<file path="config.mk">
export PLATFORM = asap7
export DESIGN_NAME = alu_op_sequencer
export DESIGN_NICKNAME = d
export VERILOG_FILES = /design/src/rtl/alu_op_sequencer.sv
export SDC_FILE = /design/constraint.sdc
export NUM_CORES = 1
export LEC_CHECK = 0
export ABC_CLOCK_PERIOD_IN_PS = 570
export BUFFER_PORTS_ARGS = -buffer_cell BUFx4_ASAP7_75t_R
export CAP_MARGIN = 20
export CORE_ASPECT_RATIO = 0.7
export CORE_MARGIN = 1
export CORE_UTILIZATION = 50
export CORNER = BC
export CTS_CLUSTER_DIAMETER = 8
export DETAILED_ROUTE_END_ITERATION = 8
export GPL_TIMING_DRIVEN = 0
export PLACE_DENSITY_LB_ADDON = 0.1
export REMOVE_ABC_BUFFERS = 1
export SYNTH_ARGS = -nofsm -noshare
export SYNTH_HDL_FRONTEND = slang
export SYNTH_SLANG_ARGS = --single-unit
</file>
<file path="constraint.sdc">
# times in ps, capacitances in fF
create_clock -name Clk -period 570 [get_ports Clk]
set_input_delay 171 -clock Clk [delete_from_list [all_inputs] [get_ports Clk]]
set_output_delay 171 -clock Clk [all_outputs]
set_load 1 [all_outputs]
</file>
<file path="src/rtl/alu_op_sequencer.sv">
// alu_op_sequencer: multi-cycle control sequencer sitting between register-file
// read and a 32-bit ALU. One MIPS instruction at a time is latched, decoded to
// ALU control, executed for one cycle, and reported with a single-cycle Done.
//
// Flow: IDLE -> DECODE -> EXECUTE -> WB -> IDLE (legal ops, 3 cycles to Done)
//       IDLE -> DECODE -> WB -> IDLE            (illegal ops, 2 cycles to Done)
//
// The ALU-facing outputs are registered and only ever updated on the
// DECODE->EXECUTE edge, so the ALU sees a single clean operand/control change
// per legal instruction.
module alu_op_sequencer (
    input  logic        Clk,
    input  logic        Reset,
    input  logic        Start,
    input  logic [5:0]  Opcode,
    input  logic [5:0]  Funct,
    input  logic [31:0] Rs_data,
    input  logic [31:0] Rt_data,
    input  logic [15:0] Imm,
    output logic [31:0] ALU_A,
    output logic [31:0] ALU_B,
    output logic        A_invert,
    output logic        B_negate,
    output logic [1:0]  Operation,
    input  logic [31:0] ALU_Result,
    input  logic        ALU_Zero,
    output logic        Busy,
    output logic        Done,
    output logic [31:0] Result,
    output logic        Branch_Taken,
    output logic        Illegal
);

    // Opcodes
    localparam logic [5:0] OpRtype = 6'h00;
    localparam logic [5:0] OpBeq   = 6'h04;
    localparam logic [5:0] OpBne   = 6'h05;
    localparam logic [5:0] OpAddi  = 6'h08;
    localparam logic [5:0] OpSlti  = 6'h0A;
    localparam logic [5:0] OpAndi  = 6'h0C;
    localparam logic [5:0] OpOri   = 6'h0D;
    localparam logic [5:0] OpLw    = 6'h23;
    localparam logic [5:0] OpSw    = 6'h2B;

    // R-type function codes
    localparam logic [5:0] FnAdd = 6'h20;
    localparam logic [5:0] FnSub = 6'h22;
    localparam logic [5:0] FnAnd = 6'h24;
    localparam logic [5:0] FnOr  = 6'h25;
    localparam logic [5:0] FnNor = 6'h27;
    localparam logic [5:0] FnSlt = 6'h2A;

    // ALU control words {A_invert, B_negate, Operation}
    localparam logic [3:0] CtlAnd = 4'b0000;
    localparam logic [3:0] CtlOr  = 4'b0001;
    localparam logic [3:0] CtlAdd = 4'b0010;
    localparam logic [3:0] CtlSub = 4'b0110;
    localparam logic [3:0] CtlSlt = 4'b0111;
    localparam logic [3:0] CtlNor = 4'b1100;

    typedef enum logic [1:0] {
        StIdle,
        StDecode,
        StExecute,
        StWb
    } state_e;

    state_e      state_q, state_d;

    // Instruction fields latched when a request is accepted
    logic [5:0]  opcode_q, opcode_d;
    logic [5:0]  funct_q, funct_d;
    logic [31:0] rs_q, rs_d;
    logic [31:0] rt_q, rt_d;
    logic [15:0] imm_q, imm_d;

    // ALU-facing registers
    logic [31:0] alu_a_q, alu_a_d;
    logic [31:0] alu_b_q, alu_b_d;
    logic [3:0]  ctrl_q, ctrl_d;

    // Completion status registers
    logic [31:0] result_q, result_d;
    logic        branch_q, branch_d;
    logic        illegal_q, illegal_d;

    // Decoder outputs (pure function of the latched instruction)
    logic        dec_legal;
    logic [3:0]  dec_ctrl;
    logic [31:0] dec_b;
    logic [31:0] imm_sext;
    logic [31:0] imm_zext;

    // Decode the latched instruction into ALU control and the B operand source.
    always_comb begin
        imm_sext  = {{16{imm_q[15]}}, imm_q};
        imm_zext  = {16'h0000, imm_q};
        dec_legal = 1'b1;
        dec_ctrl  = CtlAdd;
        dec_b     = rt_q;
        unique case (opcode_q)
            OpRtype: begin
                dec_b = rt_q;
                unique case (funct_q)
                    FnAdd:   dec_ctrl = CtlAdd;
                    FnSub:   dec_ctrl = CtlSub;
                    FnAnd:   dec_ctrl = CtlAnd;
                    FnOr:    dec_ctrl = CtlOr;
                    FnNor:   dec_ctrl = CtlNor;
                    FnSlt:   dec_ctrl = CtlSlt;
                    default: dec_legal = 1'b0;
                endcase
            end
            OpAddi: begin
                dec_ctrl = CtlAdd;
                dec_b    = imm_sext;
            end
            OpSlti: begin
                dec_ctrl = CtlSlt;
                dec_b    = imm_sext;
            end
            OpAndi: begin
                dec_ctrl = CtlAnd;
                dec_b    = imm_zext;
            end
            OpOri: begin
                dec_ctrl = CtlOr;
                dec_b    = imm_zext;
            end
            // Loads and stores only use the ALU for address generation
            OpLw, OpSw: begin
                dec_ctrl = CtlAdd;
                dec_b    = imm_sext;
            end
            OpBeq, OpBne: begin
                dec_ctrl = CtlSub;
                dec_b    = rt_q;
            end
            default: dec_legal = 1'b0;
        endcase
    end

    // Next-state and register-update logic for the sequencer.
    always_comb begin
        state_d   = state_q;
        opcode_d  = opcode_q;
        funct_d   = funct_q;
        rs_d      = rs_q;
        rt_d      = rt_q;
        imm_d     = imm_q;
        alu_a_d   = alu_a_q;
        alu_b_d   = alu_b_q;
        ctrl_d    = ctrl_q;
        result_d  = result_q;
        branch_d  = branch_q;
        illegal_d = illegal_q;

        unique case (state_q)
            StIdle: begin
                // Inputs are only sampled here; Start elsewhere is ignored.
                if (Start) begin
                    opcode_d = Opcode;
                    funct_d  = Funct;
                    rs_d     = Rs_data;
                    rt_d     = Rt_data;
                    imm_d    = Imm;
                    state_d  = StDecode;
                end
            end
            StDecode: begin
                if (dec_legal) begin
                    alu_a_d = rs_q;
                    alu_b_d = dec_b;
                    ctrl_d  = dec_ctrl;
                    state_d = StExecute;
                end else begin
                    // ALU outputs deliberately left untouched for illegal ops
                    result_d  = 32'h0;
                    branch_d  = 1'b0;
                    illegal_d = 1'b1;
                    state_d   = StWb;
                end
            end
            StExecute: begin
                result_d  = ALU_Result;
                illegal_d = 1'b0;
                if (opcode_q == OpBeq) begin
                    branch_d = ALU_Zero;
                end else if (opcode_q == OpBne) begin
                    branch_d = ~ALU_Zero;
                end else begin
                    branch_d = 1'b0;
                end
                state_d = StWb;
            end
            StWb: begin
                // Status flags are only meaningful alongside Done
                branch_d  = 1'b0;
                illegal_d = 1'b0;
                state_d   = StIdle;
            end
            default: state_d = StIdle;
        endcase
    end

    // State register.
    always_ff @(posedge Clk or posedge Reset) begin
        if (Reset) begin
            state_q <= StIdle;
        end else begin
            state_q <= state_d;
        end
    end

    // Latched instruction fields.
    always_ff @(posedge Clk or posedge Reset) begin
        if (Reset) begin
            opcode_q <= 6'h00;
            funct_q  <= 6'h00;
            rs_q     <= 32'h0;
            rt_q     <= 32'h0;
            imm_q    <= 16'h0;
        end else begin
            opcode_q <= opcode_d;
            funct_q  <= funct_d;
            rs_q     <= rs_d;
            rt_q     <= rt_d;
            imm_q    <= imm_d;
        end
    end

    // ALU operand and control registers.
    always_ff @(posedge Clk or posedge Reset) begin
        if (Reset) begin
            alu_a_q <= 32'h0;
            alu_b_q <= 32'h0;
            ctrl_q  <= 4'h0;
        end else begin
            alu_a_q <= alu_a_d;
            alu_b_q <= alu_b_d;
            ctrl_q  <= ctrl_d;
        end
    end

    // Completion status registers.
    always_ff @(posedge Clk or posedge Reset) begin
        if (Reset) begin
            result_q  <= 32'h0;
            branch_q  <= 1'b0;
            illegal_q <= 1'b0;
        end else begin
            result_q  <= result_d;
            branch_q  <= branch_d;
            illegal_q <= illegal_d;
        end
    end

    // Drive outputs straight from registered state.
    always_comb begin
        ALU_A        = alu_a_q;
        ALU_B        = alu_b_q;
        A_invert     = ctrl_q[3];
        B_negate     = ctrl_q[2];
        Operation    = ctrl_q[1:0];
        Busy         = (state_q != StIdle);
        Done         = (state_q == StWb);
        Result       = result_q;
        Branch_Taken = branch_q;
        Illegal      = illegal_q;
    end

endmodule
</file>
# Word level (Yosys, flattened, before mapping)
# Cells that the tools add are included.
[word_totals]
ff_bits = 196
output_inout_bits = 104
elab_cells = 65
[op_classes]
eq_ne = 19
mux = 16
bitwise_logic = 1
n_reduce_logical = 17
[ops]
columns = ["operator", "n"]
rows = [
  ["case mux 32 bit (2 select lines)", 2],
  ["== test 6 bit, second input constant", 8],
  ["case mux 4 bit (5 select lines)", 2],
  ["two-way mux 32 bit", 1],
  ["== test 6 x 4 -> 1 bit, second input constant", 4],
  ["== test 6 x 3 -> 1 bit, second input constant", 2],
  ["AND reduction 2 bit", 5],
  ["case mux 2 bit (4 select lines)", 1],
  ["OR reduction 8 bit", 1],
  ["zero test 6 bit", 1],
  ["two-way mux 1 bit", 6],
  ["nonzero test 2 bit", 3],
  ["OR reduction 2 bit", 3],
  ["OR reduction 6 bit", 1],
  ["== test 2 bit, second input constant", 2],
  ["!= test 2 bit, second input constant", 2],
  ["case mux 1 bit (2 select lines)", 2],
  ["OR reduction 4 bit", 1],
  ["case mux 1 bit (3 select lines)", 1],
  ["nonzero test 3 bit", 1],
  ["== test 2 x 1 -> 1 bit, second input constant", 1],
  ["zero test 2 bit", 1],
  ["two-way mux 2 bit", 1],
  ["NOT 1 bit", 1],
]

# Logic depth before layout (Yosys ltp)
# Gate-level depths: netlist (run 1).
[logic_depth]
depth_word = 6
mapped_depth = 8
mapped_depth_nobuf = 5

# Worst setup path after synthesis (run 1)
# No wires, ideal clock.
[synth_timing]
path_type = "input to register"
startpoint = "in Start"
endpoint = "reg funct_q[0]"
setup_time_ps = 14.7
arrival_ps = 296.0
slack_ps = 259.3
cell_stages = 7
n_path_buf = 4
cell_sequence = "BUFx2 > INVx1 > OR2x2 > BUFx2 > BUFx2 > BUFx2 > OA21x2"
[synth_via]
elab_chain_len = 1
[synth_lines]
columns = ["element", "line", "rtl"]
rows = [
  ["from (decl)", "14", "input logic Start,"],
  ["AND reduction 2 bit (no source line)", "--", ""],
  ["to (signal assigned)", "225", "funct_q <= funct_d;"],
  ["to (decl)", "72", "logic [5:0] funct_q, funct_d;"],
]
# No other way between the ends.
# A chain may end at the register's enable or synchronous reset.

# Worst setup path in the final report (run 1)
[layout_timing]
startpoint = "reg state_q[0]"
endpoint = "reg alu_a_q[14], in the netlist ALU_A[14]"
[layout_via]
elab_chain_len = 2
[layout_lines]
columns = ["element", "line", "rtl"]
rows = [
  ["from (decl)", "68", "state_e state_q, state_d;"],
  ["from (signal assigned)", "209", "state_q <= StIdle;"],
  ["from (signal assigned)", "211", "state_q <= state_d;"],
  ["== test 2 x 1 -> 1 bit", "158", "unique case (state_q)"],
  ["AND reduction 2 bit (no source line)", "--", ""],
  ["to (signal assigned)", "239", "alu_a_q <= alu_a_d;"],
  ["to (decl)", "78", "logic [31:0] alu_a_q, alu_a_d;"],
]
# No other way between the ends.

==> metrics.txt, run 1 <==
# TYPE chip_impl_metric gauge
chip_impl_info{name="r2r_end",value="ALU_A[14]"} 1
chip_impl_metric{name="yosysWarningCount",unit=""} 1
chip_impl_metric{name="timing.final.ws_setup",unit="ps"} 58.5
chip_impl_info{name="combinational_family_with_the_most_area_after_synthesis",value="compound AO/OA/AOI/OAI gates"} 1
chip_impl_metric{name="syn_avg_cell_area",unit="µm²"} 0.150
chip_impl_metric{name="total_number_of_clock_tree_sinks",unit=""} 196
chip_impl_metric{name="synth.distinct_cells",unit=""} 33
chip_impl_metric{name="detail_route.drc_violations",unit=""} 0
chip_impl_metric{name="place_worst_setup_slack",unit="ps"} 59.4
chip_impl_metric{name="gr-usage-all-layers",unit="%"} 11.3
chip_impl_metric{name="via_density_per_instance",unit=""} 7.33
chip_impl_metric{name="seq_cells_post_synth",unit=""} 196
chip_impl_metric{name="boundaryPins",unit=""} 232
chip_impl_info{name="final_common_cell",value="BUFx4_ASAP7_75t_R"} 1
chip_impl_info{name="synthTopCellsByArea",value="DFFASRHQNx1_ASAP7_75t_R (51%), OA21x2_ASAP7_75t_R (9.9%), AO21x1_ASAP7_75t_R (5.7%)"} 1
chip_impl_metric{name="pwr_density_cell",unit="nW/µm²"} 15800
chip_impl_info{name="critPathCapture",value="ALU_A[14]"} 1
chip_impl_metric{name="global_route_wire_length_before_repair",unit="µm"} 5270
chip_impl_metric{name="synth_compound_area_share",unit="%"} 30.7
chip_impl_info{name="start_kind",value="flip-flop"} 1
chip_impl_metric{name="area_growth_from_synthesis_to_layout",unit="%"} 25.4
chip_impl_info{name="worst_setup_path_end_kind",value="flip-flop"} 1
chip_impl_metric{name="die_w",unit="µm"} 22.4
chip_impl_metric{name="final.period_utilization",unit="%"} 89.7
chip_impl_metric{name="synth_top_area_share",unit="%"} 51.0
chip_impl_info{name="setup_repair_after_global_routing_missed_its_margin",value="no"} 1
chip_impl_metric{name="place.port_buffers",unit=""} 231
chip_impl_metric{name="max_freq",unit="GHz"} 1.96
chip_impl_info{name="library_cell_contributing_the_largest_single_delay_on_the_critical_path",value="DFFASRHQNx1_ASAP7_75t_R"} 1
chip_impl_metric{name="postCtsResizedCells",unit=""} 0
chip_impl_metric{name="cp_max_fo",unit=""} 38
chip_impl_info{name="run_status",value="finished, final reports clean"} 1
chip_impl_metric{name="netlist_area",unit="µm²"} 146
chip_impl_metric{name="design.die.area",unit="µm²"} 365
chip_impl_metric{name="fraction_of_the_yosys_area_taken_by_sequential_cells",unit="%"} 51.0
chip_impl_metric{name="drt-pass1-iter-count",unit=""} 4
chip_impl_info{name="most-common-layout-cells",value="BUFx4_ASAP7_75t_R (232), DFFASRHQNx1_ASAP7_75t_R (196), TIEHIx1_ASAP7_75t_R (196), INVx1_ASAP7_75t_R (148), OA21x2_ASAP7_75t_R (142)"} 1
chip_impl_metric{name="syn_inst",unit=""} 973
chip_impl_metric{name="synth-async-reset-ratio",unit="%"} 100
chip_impl_metric{name="core_area",unit="µm²"} 286
chip_impl_metric{name="critical_path_buf_inv_count",unit=""} 3
chip_impl_metric{name="cap_viol_max_count",unit=""} 0
chip_impl_metric{name="hold_buffers",unit=""} 0
chip_impl_metric{name="dpl.hpwl",unit="µm"} 2200
chip_impl_metric{name="die_height",unit="µm"} 16.3
chip_impl_metric{name="start_util",unit="%"} 51.0
chip_impl_metric{name="drv_slew",unit=""} 0
chip_impl_metric{name="cts_made_buffers",unit=""} 17
chip_impl_metric{name="cp.depth",unit=""} 7
chip_impl_metric{name="area_share_of_and_or_nand_nor_cells_after_synthesis",unit="%"} 8.94
chip_impl_metric{name="routed-via-count",unit=""} 10740
chip_impl_metric{name="final_net_count",unit=""} 1476
chip_impl_metric{name="endpoints_failing_hold",unit=""} 0
chip_impl_info{name="critPathLaunch",value="state_q[0]"} 1
chip_impl_metric{name="wl_per_cell",unit="µm"} 2.29
chip_impl_info{name="yosys_most_used_dff",value="DFFASRHQNx1_ASAP7_75t_R"} 1
chip_impl_metric{name="fin_setup_tns",unit="ps"} 0
chip_impl_metric{name="antenna_cells_inserted",unit=""} 0
chip_impl_info{name="hp-class",value="reg -> reg"} 1
chip_impl_metric{name="drive_above_1_share",unit="%"} 37.5
chip_impl_metric{name="timing_worst_slew_pin_value",unit="ps"} 208
chip_impl_metric{name="routabilityCongestion",unit=""} 0.545
chip_impl_metric{name="critical_path_arrival",unit="ps"} 562
chip_impl_metric{name="yosys.area_share.xor_xnor",unit="%"} 0.220
chip_impl_metric{name="clk_transition_reported_paths",unit="ps"} 14
chip_impl_metric{name="fin_util",unit="%"} 64.0
chip_impl_metric{name="dr.first_iter.drc_count",unit=""} 470
chip_impl_info{name="hold_start",value="Illegal"} 1
chip_impl_info{name="largest_area_contributor_in_the_synthesized_netlist",value="DFFASRHQNx1_ASAP7_75t_R"} 1
chip_impl_metric{name="ir_drop",unit="mV"} 5.01
chip_impl_metric{name="min_period",unit="ps"} 511
chip_impl_metric{name="cts_max_path_buffers",unit=""} 2
chip_impl_info{name="crit_path_cell_trace",value="INVx2 -> AND3x1 -> OA31x2 -> AOI21x1 -> BUFx10 -> BUFx6f -> OA21x2"} 1
chip_impl_metric{name="setup_violations",unit=""} 0
chip_impl_metric{name="final.fill_count",unit=""} 1544
chip_impl_metric{name="timing.slew.headroom",unit="%"} 35.1
chip_impl_metric{name="p_leak",unit="µW"} 0.0872
chip_impl_metric{name="wl",unit="µm"} 3350
chip_impl_metric{name="drtAntennaViolNets",unit=""} 0
chip_impl_info{name="crit_family",value="compound AO/OA/AOI/OAI gates"} 1
chip_impl_metric{name="cts_setup_buffers",unit=""} 0
chip_impl_metric{name="number_of_global_route_vias_before_repair",unit=""} 9840
chip_impl_info{name="cell_chosen_for_the_clock_root",value="BUFx4_ASAP7_75t_R"} 1
chip_impl_metric{name="worst_skew_pair.late_latency",unit="ps"} 65
chip_impl_metric{name="gr-total-overflow",unit=""} 0
chip_impl_metric{name="h_tree_levels",unit=""} 4
chip_impl_metric{name="critical_path.max_stage_delay",unit="ps"} 123
chip_impl_metric{name="setup.reg_to_reg.worst_slack",unit="ps"} 59
chip_impl_metric{name="worst_clock_skew",unit="ps"} 4.73
chip_impl_metric{name="grt_start_max_net_pins",unit=""} 71
chip_impl_info{name="tritoncts",value="done"} 1
chip_impl_metric{name="synth_fa_ha_area_share",unit="%"} 0
chip_impl_info{name="critPathKind",value="reg -> reg"} 1
chip_impl_metric{name="floorplan.rows",unit=""} 52
chip_impl_info{name="timing.rr.start",value="state_q[0]"} 1
chip_impl_metric{name="ff2ff_path_depth",unit=""} 7
chip_impl_metric{name="worst-endpoint-required",unit="ps"} 620
report_power, final:
group	switching (µW)	leakage (µW)	internal (µW)	total, µW
logic	631	0.0596	822	1450
registers	151	0.0234	884	1030
clock network	208	0.00420	185	393
synthesized netlist by cell type, drive strengths merged (3+ instances only):
cell and count:
AND3 9, OR3 3, AND4 5, AO21 95
INV 150, AOI211 18, OAI21 17, DFFASRHQN 196
AO22 32, AOI21 19, OA21 142, BUF 84
NAND2 53, OA211 16, AND2 66, AO221 53
per-stage QoR:
step	hold WS [ps]	std cells	total power [µW]	area (µm²)
final	40.5	1465	2880	183
after global routing	42.3	1465	2980	183
after CTS	40.7	1464	2890	183
after detailed placement	40.5	1432	2500	177
after global placement	40.4	1419	2470	174
after floorplan	38.6	1084	2080	148
cells by family (layout without fill, tap and decap cells):
| logic type | after synthesis | count (layout) |
|---|---|---|
| flops | 196 | 196 |
| simple gates | 143 | 143 |
| compound gates | 397 | 397 |
| other cells | 1 | 196 |
| xor+xnor | 2 | 2 |
| buf+inv | 234 | 427 |
metal layers:
metal	GRT usage (%)	vias to the layer above	routed length, µm
M1	-	3858	-
M2	27.1	5881	1240
M3	21.2	833	1560
M4	3.73	168	385
M5	3.89	0	171
M6	0	0	0
M7	0	-	0
worst min path at each step:
| stage | slack [ps] | endpoint | depth (start not counted) |
|---|---|---|---|
| after floorplan | 39 | Illegal | 1 |
| final | 40 | Illegal | 1 |
| after CTS | 41 | Illegal | 1 |
| after global routing | 42 | Illegal | 1 |
| after detailed placement | 41 | Illegal | 1 |
| after global placement | 40 | Illegal | 1 |
layout make-up:
cell class,count,area (µm²),area share [%]
Sequential cell,196,74.3,40.6
Multi-Input combinational cell,542,58.2,31.8
Timing Repair Buffer,245,27.1,14.8
Tie cell,196,8.57,4.69
Inverter,150,6.60,3.61
Clock buffer,19,3.51,1.92
Tap cell,104,3.03,1.66
Clock inverter,13,1.60,0.877
sequential cells by signal, summed over array words and instances (netlist names):
| name | flops |
|---|---|
| ALU_B | 32 |
| ctrl_q | 4 |
| Illegal | 1 |
| Branch_Taken | 1 |
| state_q | 2 |
| Result | 32 |
| rt_q | 32 |
| imm_q | 16 |
| rs_q | 32 |
| funct_q | 6 |
| opcode_q | 6 |
| ALU_A | 32 |
Note: power is estimated with default switching activity, not from simulation.
==> run 2: changes to the inputs <==
- CELL_PAD_IN_SITES_DETAIL_PLACEMENT: not set -> 1
- CELL_PAD_IN_SITES_GLOBAL_PLACEMENT: not set -> 2
- CORE_UTILIZATION: 50 -> 37
==> metrics.txt, run 2 (synthesized netlist as in run 1, its figures left out) <==
# TYPE chip_impl_metric gauge
chip_impl_info{name="run_status",value="finished, final reports clean"} 1
chip_impl_metric{name="drtAntennaViolNets",unit=""} 0
chip_impl_metric{name="timing_worst_slew_pin_value",unit="ps"} 212
chip_impl_metric{name="gr-usage-all-layers",unit="%"} 9.35
chip_impl_metric{name="antenna_cells_inserted",unit=""} 0
chip_impl_metric{name="area_growth_from_synthesis_to_layout",unit="%"} 27.7
chip_impl_metric{name="h_tree_levels",unit=""} 4
chip_impl_metric{name="drv_slew",unit=""} 0
chip_impl_metric{name="max_freq",unit="GHz"} 2.12
chip_impl_metric{name="final.period_utilization",unit="%"} 82.7
chip_impl_metric{name="postCtsResizedCells",unit=""} 0
chip_impl_metric{name="worst_skew_pair.late_latency",unit="ps"} 67
chip_impl_metric{name="dr.first_iter.drc_count",unit=""} 308
chip_impl_info{name="start_kind",value="flip-flop"} 1
chip_impl_metric{name="floorplan.rows",unit=""} 61
chip_impl_metric{name="start_util",unit="%"} 37.4
chip_impl_metric{name="drive_above_1_share",unit="%"} 37.6
chip_impl_metric{name="final.fill_count",unit=""} 2466
chip_impl_metric{name="place_worst_setup_slack",unit="ps"} 90.0
chip_impl_metric{name="global_route_wire_length_before_repair",unit="µm"} 5630
chip_impl_metric{name="hold_buffers",unit=""} 0
chip_impl_info{name="tritoncts",value="done"} 1
chip_impl_metric{name="cts_made_buffers",unit=""} 17
chip_impl_metric{name="drt-pass1-iter-count",unit=""} 4
chip_impl_metric{name="ir_drop",unit="mV"} 4.01
chip_impl_metric{name="routabilityCongestion",unit=""} 0.528
chip_impl_metric{name="gr-total-overflow",unit=""} 0
chip_impl_metric{name="die_height",unit="µm"} 18.6
chip_impl_info{name="setup_repair_after_global_routing_missed_its_margin",value="no"} 1
chip_impl_metric{name="ff2ff_path_depth",unit=""} 6
chip_impl_metric{name="fin_util",unit="%"} 47.8
chip_impl_metric{name="cap_viol_max_count",unit=""} 0
chip_impl_metric{name="endpoints_failing_hold",unit=""} 0
chip_impl_info{name="cell_chosen_for_the_clock_root",value="BUFx8_ASAP7_75t_R"} 1
chip_impl_metric{name="setup_violations",unit=""} 0
chip_impl_metric{name="pwr_density_cell",unit="nW/µm²"} 16500
chip_impl_metric{name="final_net_count",unit=""} 1477
chip_impl_metric{name="via_density_per_instance",unit=""} 7.21
chip_impl_metric{name="worst-endpoint-required",unit="ps"} 610
chip_impl_info{name="crit_path_cell_trace",value="INVx2 -> AND3x1 -> BUFx12f -> OA31x2 -> AO21x1 -> AOI21x1"} 1
chip_impl_info{name="r2r_end",value="ALU_B[9]"} 1
chip_impl_metric{name="worst_hold_path.num_cells",unit=""} 2
chip_impl_metric{name="grt_start_max_net_pins",unit=""} 71
chip_impl_metric{name="core_area",unit="µm²"} 390
chip_impl_metric{name="boundaryPins",unit=""} 232
chip_impl_metric{name="timing.slew.headroom",unit="%"} 33.6
chip_impl_metric{name="p_leak",unit="µW"} 0.0912
chip_impl_metric{name="dpl.hpwl",unit="µm"} 2390
chip_impl_metric{name="timing.final.ws_setup",unit="ps"} 98.8
chip_impl_info{name="hp-class",value="reg -> reg"} 1
chip_impl_metric{name="critical_path.max_stage_delay",unit="ps"} 123
chip_impl_metric{name="detail_route.drc_violations",unit=""} 0
chip_impl_metric{name="setup.reg_to_reg.worst_slack",unit="ps"} 99
chip_impl_metric{name="cts_setup_buffers",unit=""} 0
chip_impl_metric{name="wl_per_cell",unit="µm"} 2.47
chip_impl_info{name="holdPathEnd",value="ALU_A[31]"} 1
chip_impl_info{name="worst_setup_path_end_kind",value="flip-flop"} 1
chip_impl_info{name="timing.rr.start",value="state_q[0]"} 1
chip_impl_info{name="most-common-layout-cells",value="BUFx4_ASAP7_75t_R (231), DFFASRHQNx1_ASAP7_75t_R (196), TIEHIx1_ASAP7_75t_R (196), INVx1_ASAP7_75t_R (148), OA21x2_ASAP7_75t_R (142)"} 1
chip_impl_metric{name="cp_max_fo",unit=""} 38
chip_impl_info{name="library_cell_contributing_the_largest_single_delay_on_the_critical_path",value="DFFASRHQNx1_ASAP7_75t_R"} 1
chip_impl_metric{name="critical_path_arrival",unit="ps"} 511
chip_impl_metric{name="total_number_of_clock_tree_sinks",unit=""} 196
chip_impl_metric{name="worst_clock_skew",unit="ps"} 13.1
chip_impl_metric{name="number_of_global_route_vias_before_repair",unit=""} 10193
chip_impl_info{name="critPathKind",value="reg -> reg"} 1
chip_impl_metric{name="min_period",unit="ps"} 471
chip_impl_metric{name="design.die.area",unit="µm²"} 479
chip_impl_metric{name="fin_setup_tns",unit="ps"} 0
chip_impl_info{name="hold_start",value="rs_q[31]"} 1
chip_impl_info{name="final_common_cell",value="BUFx4_ASAP7_75t_R"} 1
chip_impl_metric{name="cts_max_path_buffers",unit=""} 2
chip_impl_metric{name="place.port_buffers",unit=""} 231
chip_impl_metric{name="routed-via-count",unit=""} 10695
chip_impl_metric{name="die_w",unit="µm"} 25.7
chip_impl_metric{name="wl",unit="µm"} 3660
chip_impl_metric{name="finalNonFillerCells",unit=""} 1484
chip_impl_metric{name="clk_transition_reported_paths",unit="ps"} 12
chip_impl_metric{name="dp.cells",unit=""} 1452
run 2: worst max-delay path by stage:
stage | cells past startpoint | slack [ps] | endpoint | startpoint
after floorplan | 1 | 29 | ALU_A[0] | Reset
final | 6 | 99 | ALU_B[9] | state_q[0]
after detailed placement | 6 | 90 | ctrl_q[3] | state_q[0]
after CTS | 9 | 87 | ALU_A[5] | state_q[0]
after global routing | 6 | 72 | ALU_B[9] | state_q[0]
after global placement | 2 | -128 | rs_q[5] | Reset
run 2: layer usage:
metal | global-route usage, % | wire length, µm | vias up
M7 | 0 | 0 | -
M6 | 0 | 0 | 0
M5 | 3.29 | 196 | 0
M4 | 3.53 | 281 | 179
M3 | 17.8 | 1700 | 532
M2 | 21.6 | 1490 | 6124
M1 | - | - | 3860
run 2: critical path, delay by kind of cell, from the launching register on:
| family | cells | cell delay (ps) |
|---|---|---|
| AND/OR/NAND/NOR | 1 | 51 |
| AO/OA/AOI/OAI | 3 | 150 |
| buffers and inverters | 2 | 111 |
| flip-flops | 1 | 123 |
run 2: layout make-up:
type                            count  area, µm²  share of cell area [%]
Tap cell                          122       3.56                    1.91
Timing Repair Buffer              246       27.6                    14.8
Sequential cell                   196       74.3                    39.9
Multi-Input combinational cell    542       58.2                    31.2
Inverter                          150       6.60                    3.55
Clock inverter                      6      0.452                   0.243
Clock buffer                       26       6.90                    3.70
Tie cell                          196       8.57                    4.61
run 2: power breakdown:
part	total, µW	internal [µW]	switching, µW
Sequential	1040	886	150
Clock	563	350	213
Combinational	1460	828	636
run 2: through the flow:
stage / area [µm²] / hold WS (ps) / total power, µW
3_3_place_gp: 175 / 39.9 / 2490
4_1_cts: 186 / 41.1 / 3080
5_1_grt: 186 / 41.9 / 3180
6_report: 186 / 39.9 / 3060
3_5_place_dp: 179 / 40.9 / 2520
2_1_floorplan: 148 / 38.6 / 2080
==> run 3: changes to the inputs <==
- ABC_CLOCK_PERIOD_IN_PS: 570 -> 451
- clock period: 570 -> 451 ps (I/O delays scaled with it)
==> metrics.txt, run 3 (synthesized netlist as in run 1, its figures left out) <==
# TYPE chip_impl_metric gauge
chip_impl_metric{name="routabilityCongestion",unit=""} 0.528
chip_impl_metric{name="number_of_global_route_vias_before_repair",unit=""} 10230
chip_impl_metric{name="die_w",unit="µm"} 25.7
chip_impl_info{name="most-common-layout-cells",value="BUFx4_ASAP7_75t_R (231), DFFASRHQNx1_ASAP7_75t_R (196), TIEHIx1_ASAP7_75t_R (196), INVx1_ASAP7_75t_R (148), OA21x2_ASAP7_75t_R (142)"} 1
chip_impl_info{name="run_status",value="finished, final reports clean"} 1
chip_impl_metric{name="fin_util",unit="%"} 47.8
chip_impl_metric{name="grt_start_max_net_pins",unit=""} 71
chip_impl_metric{name="drtAntennaViolNets",unit=""} 0
chip_impl_metric{name="ir_drop",unit="mV"} 5.04
chip_impl_metric{name="ff2ff_path_depth",unit=""} 6
chip_impl_metric{name="antenna_cells_inserted",unit=""} 0
chip_impl_metric{name="critical_path_arrival",unit="ps"} 474
chip_impl_info{name="critPathKind",value="reg -> reg"} 1
chip_impl_metric{name="global_route_wire_length_before_repair",unit="µm"} 5650
chip_impl_metric{name="worst_skew_pair.late_latency",unit="ps"} 66
chip_impl_info{name="worst_setup_path_end_kind",value="flip-flop"} 1
chip_impl_metric{name="total_number_of_clock_tree_sinks",unit=""} 196
chip_impl_metric{name="placement.cell_area",unit="µm²"} 179
chip_impl_metric{name="timing.slew.headroom",unit="%"} 34.2
chip_impl_info{name="setup_repair_after_global_routing_missed_its_margin",value="no"} 1
chip_impl_metric{name="holdWs",unit="ps"} 40.3
chip_impl_metric{name="post-route-cell-area",unit="µm²"} 186
chip_impl_metric{name="place.port_buffers",unit=""} 231
chip_impl_metric{name="wl_per_cell",unit="µm"} 2.48
chip_impl_metric{name="gr-usage-all-layers",unit="%"} 9.40
chip_impl_info{name="tritoncts",value="done"} 1
chip_impl_info{name="cell_chosen_for_the_clock_root",value="BUFx8_ASAP7_75t_R"} 1
chip_impl_metric{name="via_density_per_instance",unit=""} 7.19
chip_impl_info{name="r2r_end",value="ALU_B[9]"} 1
chip_impl_metric{name="min_period",unit="ps"} 428
chip_impl_metric{name="endpoints_failing_hold",unit=""} 0
chip_impl_metric{name="setup.reg_to_reg.worst_slack",unit="ps"} 23
chip_impl_metric{name="die_height",unit="µm"} 18.6
chip_impl_metric{name="pwr_density_cell",unit="nW/µm²"} 20800
chip_impl_metric{name="h_tree_levels",unit=""} 4
chip_impl_metric{name="gr-total-overflow",unit=""} 0
chip_impl_metric{name="timing_worst_slew_pin_value",unit="ps"} 210
chip_impl_metric{name="dpl.hpwl",unit="µm"} 2390
chip_impl_metric{name="detail_route.wirelength.m2",unit="µm"} 1480
chip_impl_metric{name="drt-pass1-iter-count",unit=""} 5
chip_impl_metric{name="route.m3.wl",unit="µm"} 1710
chip_impl_metric{name="dr.first_iter.drc_count",unit=""} 267
chip_impl_metric{name="m4RoutedLength",unit="µm"} 300
chip_impl_metric{name="worst-endpoint-required",unit="ps"} 497
chip_impl_metric{name="worst_clock_skew",unit="ps"} 12.7
chip_impl_metric{name="setup_violations",unit=""} 0
chip_impl_metric{name="routed-via-count",unit=""} 10681
chip_impl_metric{name="cp_max_fo",unit=""} 35
chip_impl_metric{name="boundaryPins",unit=""} 232
chip_impl_info{name="start_kind",value="flip-flop"} 1
chip_impl_info{name="hp-class",value="reg -> reg"} 1
chip_impl_info{name="critPathLaunch",value="state_q[0]"} 1
chip_impl_metric{name="wl",unit="µm"} 3690
chip_impl_metric{name="cts_made_buffers",unit=""} 17
chip_impl_metric{name="design.die.area",unit="µm²"} 479
chip_impl_metric{name="p_leak",unit="µW"} 0.0913
chip_impl_info{name="critPathCapture",value="ALU_B[9]"} 1
chip_impl_metric{name="cts_max_path_buffers",unit=""} 2
chip_impl_metric{name="final.period_utilization",unit="%"} 94.9
chip_impl_metric{name="drive_above_1_share",unit="%"} 37.6
chip_impl_metric{name="start_util",unit="%"} 37.4
chip_impl_metric{name="clk_transition_reported_paths",unit="ps"} 12
chip_impl_metric{name="final_net_count",unit=""} 1478
chip_impl_metric{name="drv_slew",unit=""} 0
chip_impl_metric{name="max_freq",unit="GHz"} 2.34
chip_impl_metric{name="area_growth_from_synthesis_to_layout",unit="%"} 27.8
chip_impl_metric{name="postCtsResizedCells",unit=""} 0
chip_impl_metric{name="detail_route.drc_violations",unit=""} 0
chip_impl_info{name="timing.rr.start",value="state_q[0]"} 1
chip_impl_metric{name="core_area",unit="µm²"} 390
chip_impl_info{name="final_common_cell",value="BUFx4_ASAP7_75t_R"} 1
chip_impl_metric{name="floorplan.rows",unit=""} 61
chip_impl_metric{name="cap_viol_max_count",unit=""} 0
[run 3: timing repair]
item / 4_1_cts / 5_1_grt
endpoints found under the hold margin: 0 / 0
hold buffers: 0 / 0
endpoints found under the setup margin: 50 / 0
setup buffers: 1 / 0
[run 3: critical path, stage by stage (launching register included)]
cell,delay (ps)
DFFASRHQNx1_ASAP7_75t_R,91
INVx2_ASAP7_75t_R,79
AND3x1_ASAP7_75t_R,50
BUFx12f_ASAP7_75t_R,23
OA31x2_ASAP7_75t_R,53
AO21x1_ASAP7_75t_R,83
AOI21x1_ASAP7_75t_R,20
[run 3: worst min-delay path by stage]
| stage | from | endpoint | slack (ps) | cells past startpoint |
|---|---|---|---|---|
| after global placement | Illegal | Illegal | 40 | 1 |
| after floorplan | Illegal | Illegal | 39 | 1 |
| final | rs_q[9] | ALU_A[9] | 40 | 2 |
| after CTS | Illegal | Illegal | 41 | 1 |
| after global routing | rs_q[22] | ALU_A[22] | 42 | 2 |
| after detailed placement | Illegal | Illegal | 41 | 1 |
[run 3: final cells by class]
| type | count | area [µm²] |
|---|---|---|
| Fill cell | 2467 | 203 |
| Sequential cell | 196 | 74.3 |
| Multi-Input combinational cell | 542 | 58.2 |
| Timing Repair Buffer | 247 | 27.7 |
| Tie cell | 196 | 8.57 |
| Clock buffer | 26 | 6.90 |
| Inverter | 150 | 6.60 |
| Tap cell | 122 | 3.56 |
| Clock inverter | 6 | 0.452 |
[run 3: report_power, final]
part / internal [µW] / switching (µW)
Sequential: 1120 / 182
Clock: 441 / 269
Combinational: 1050 / 813
[run 3: metal layers]
layer / up-vias / track usage, % / share of wire [%]
M4: 178 / 3.53 / 8.1
M5: 0 / 3.29 / 5.3
M2: 6093 / 21.7 / 40
M6: 0 / 0 / 0
M7: - / 0 / 0
M3: 548 / 18.0 / 46
M1: 3862 / - / -
[run 3: per-stage QoR]
stage	total power [µW]	cells	setup slack [ps]	setup TNS (ps)
CTS	3900	1485	17.5	0
global placement	3150	1437	-212	-51785
detailed placement	3190	1452	-29.0	-995
floorplan	2620	1084	-54.8	-12794
finish	3870	1485	22.9	0
global route	4020	1485	4.25	0
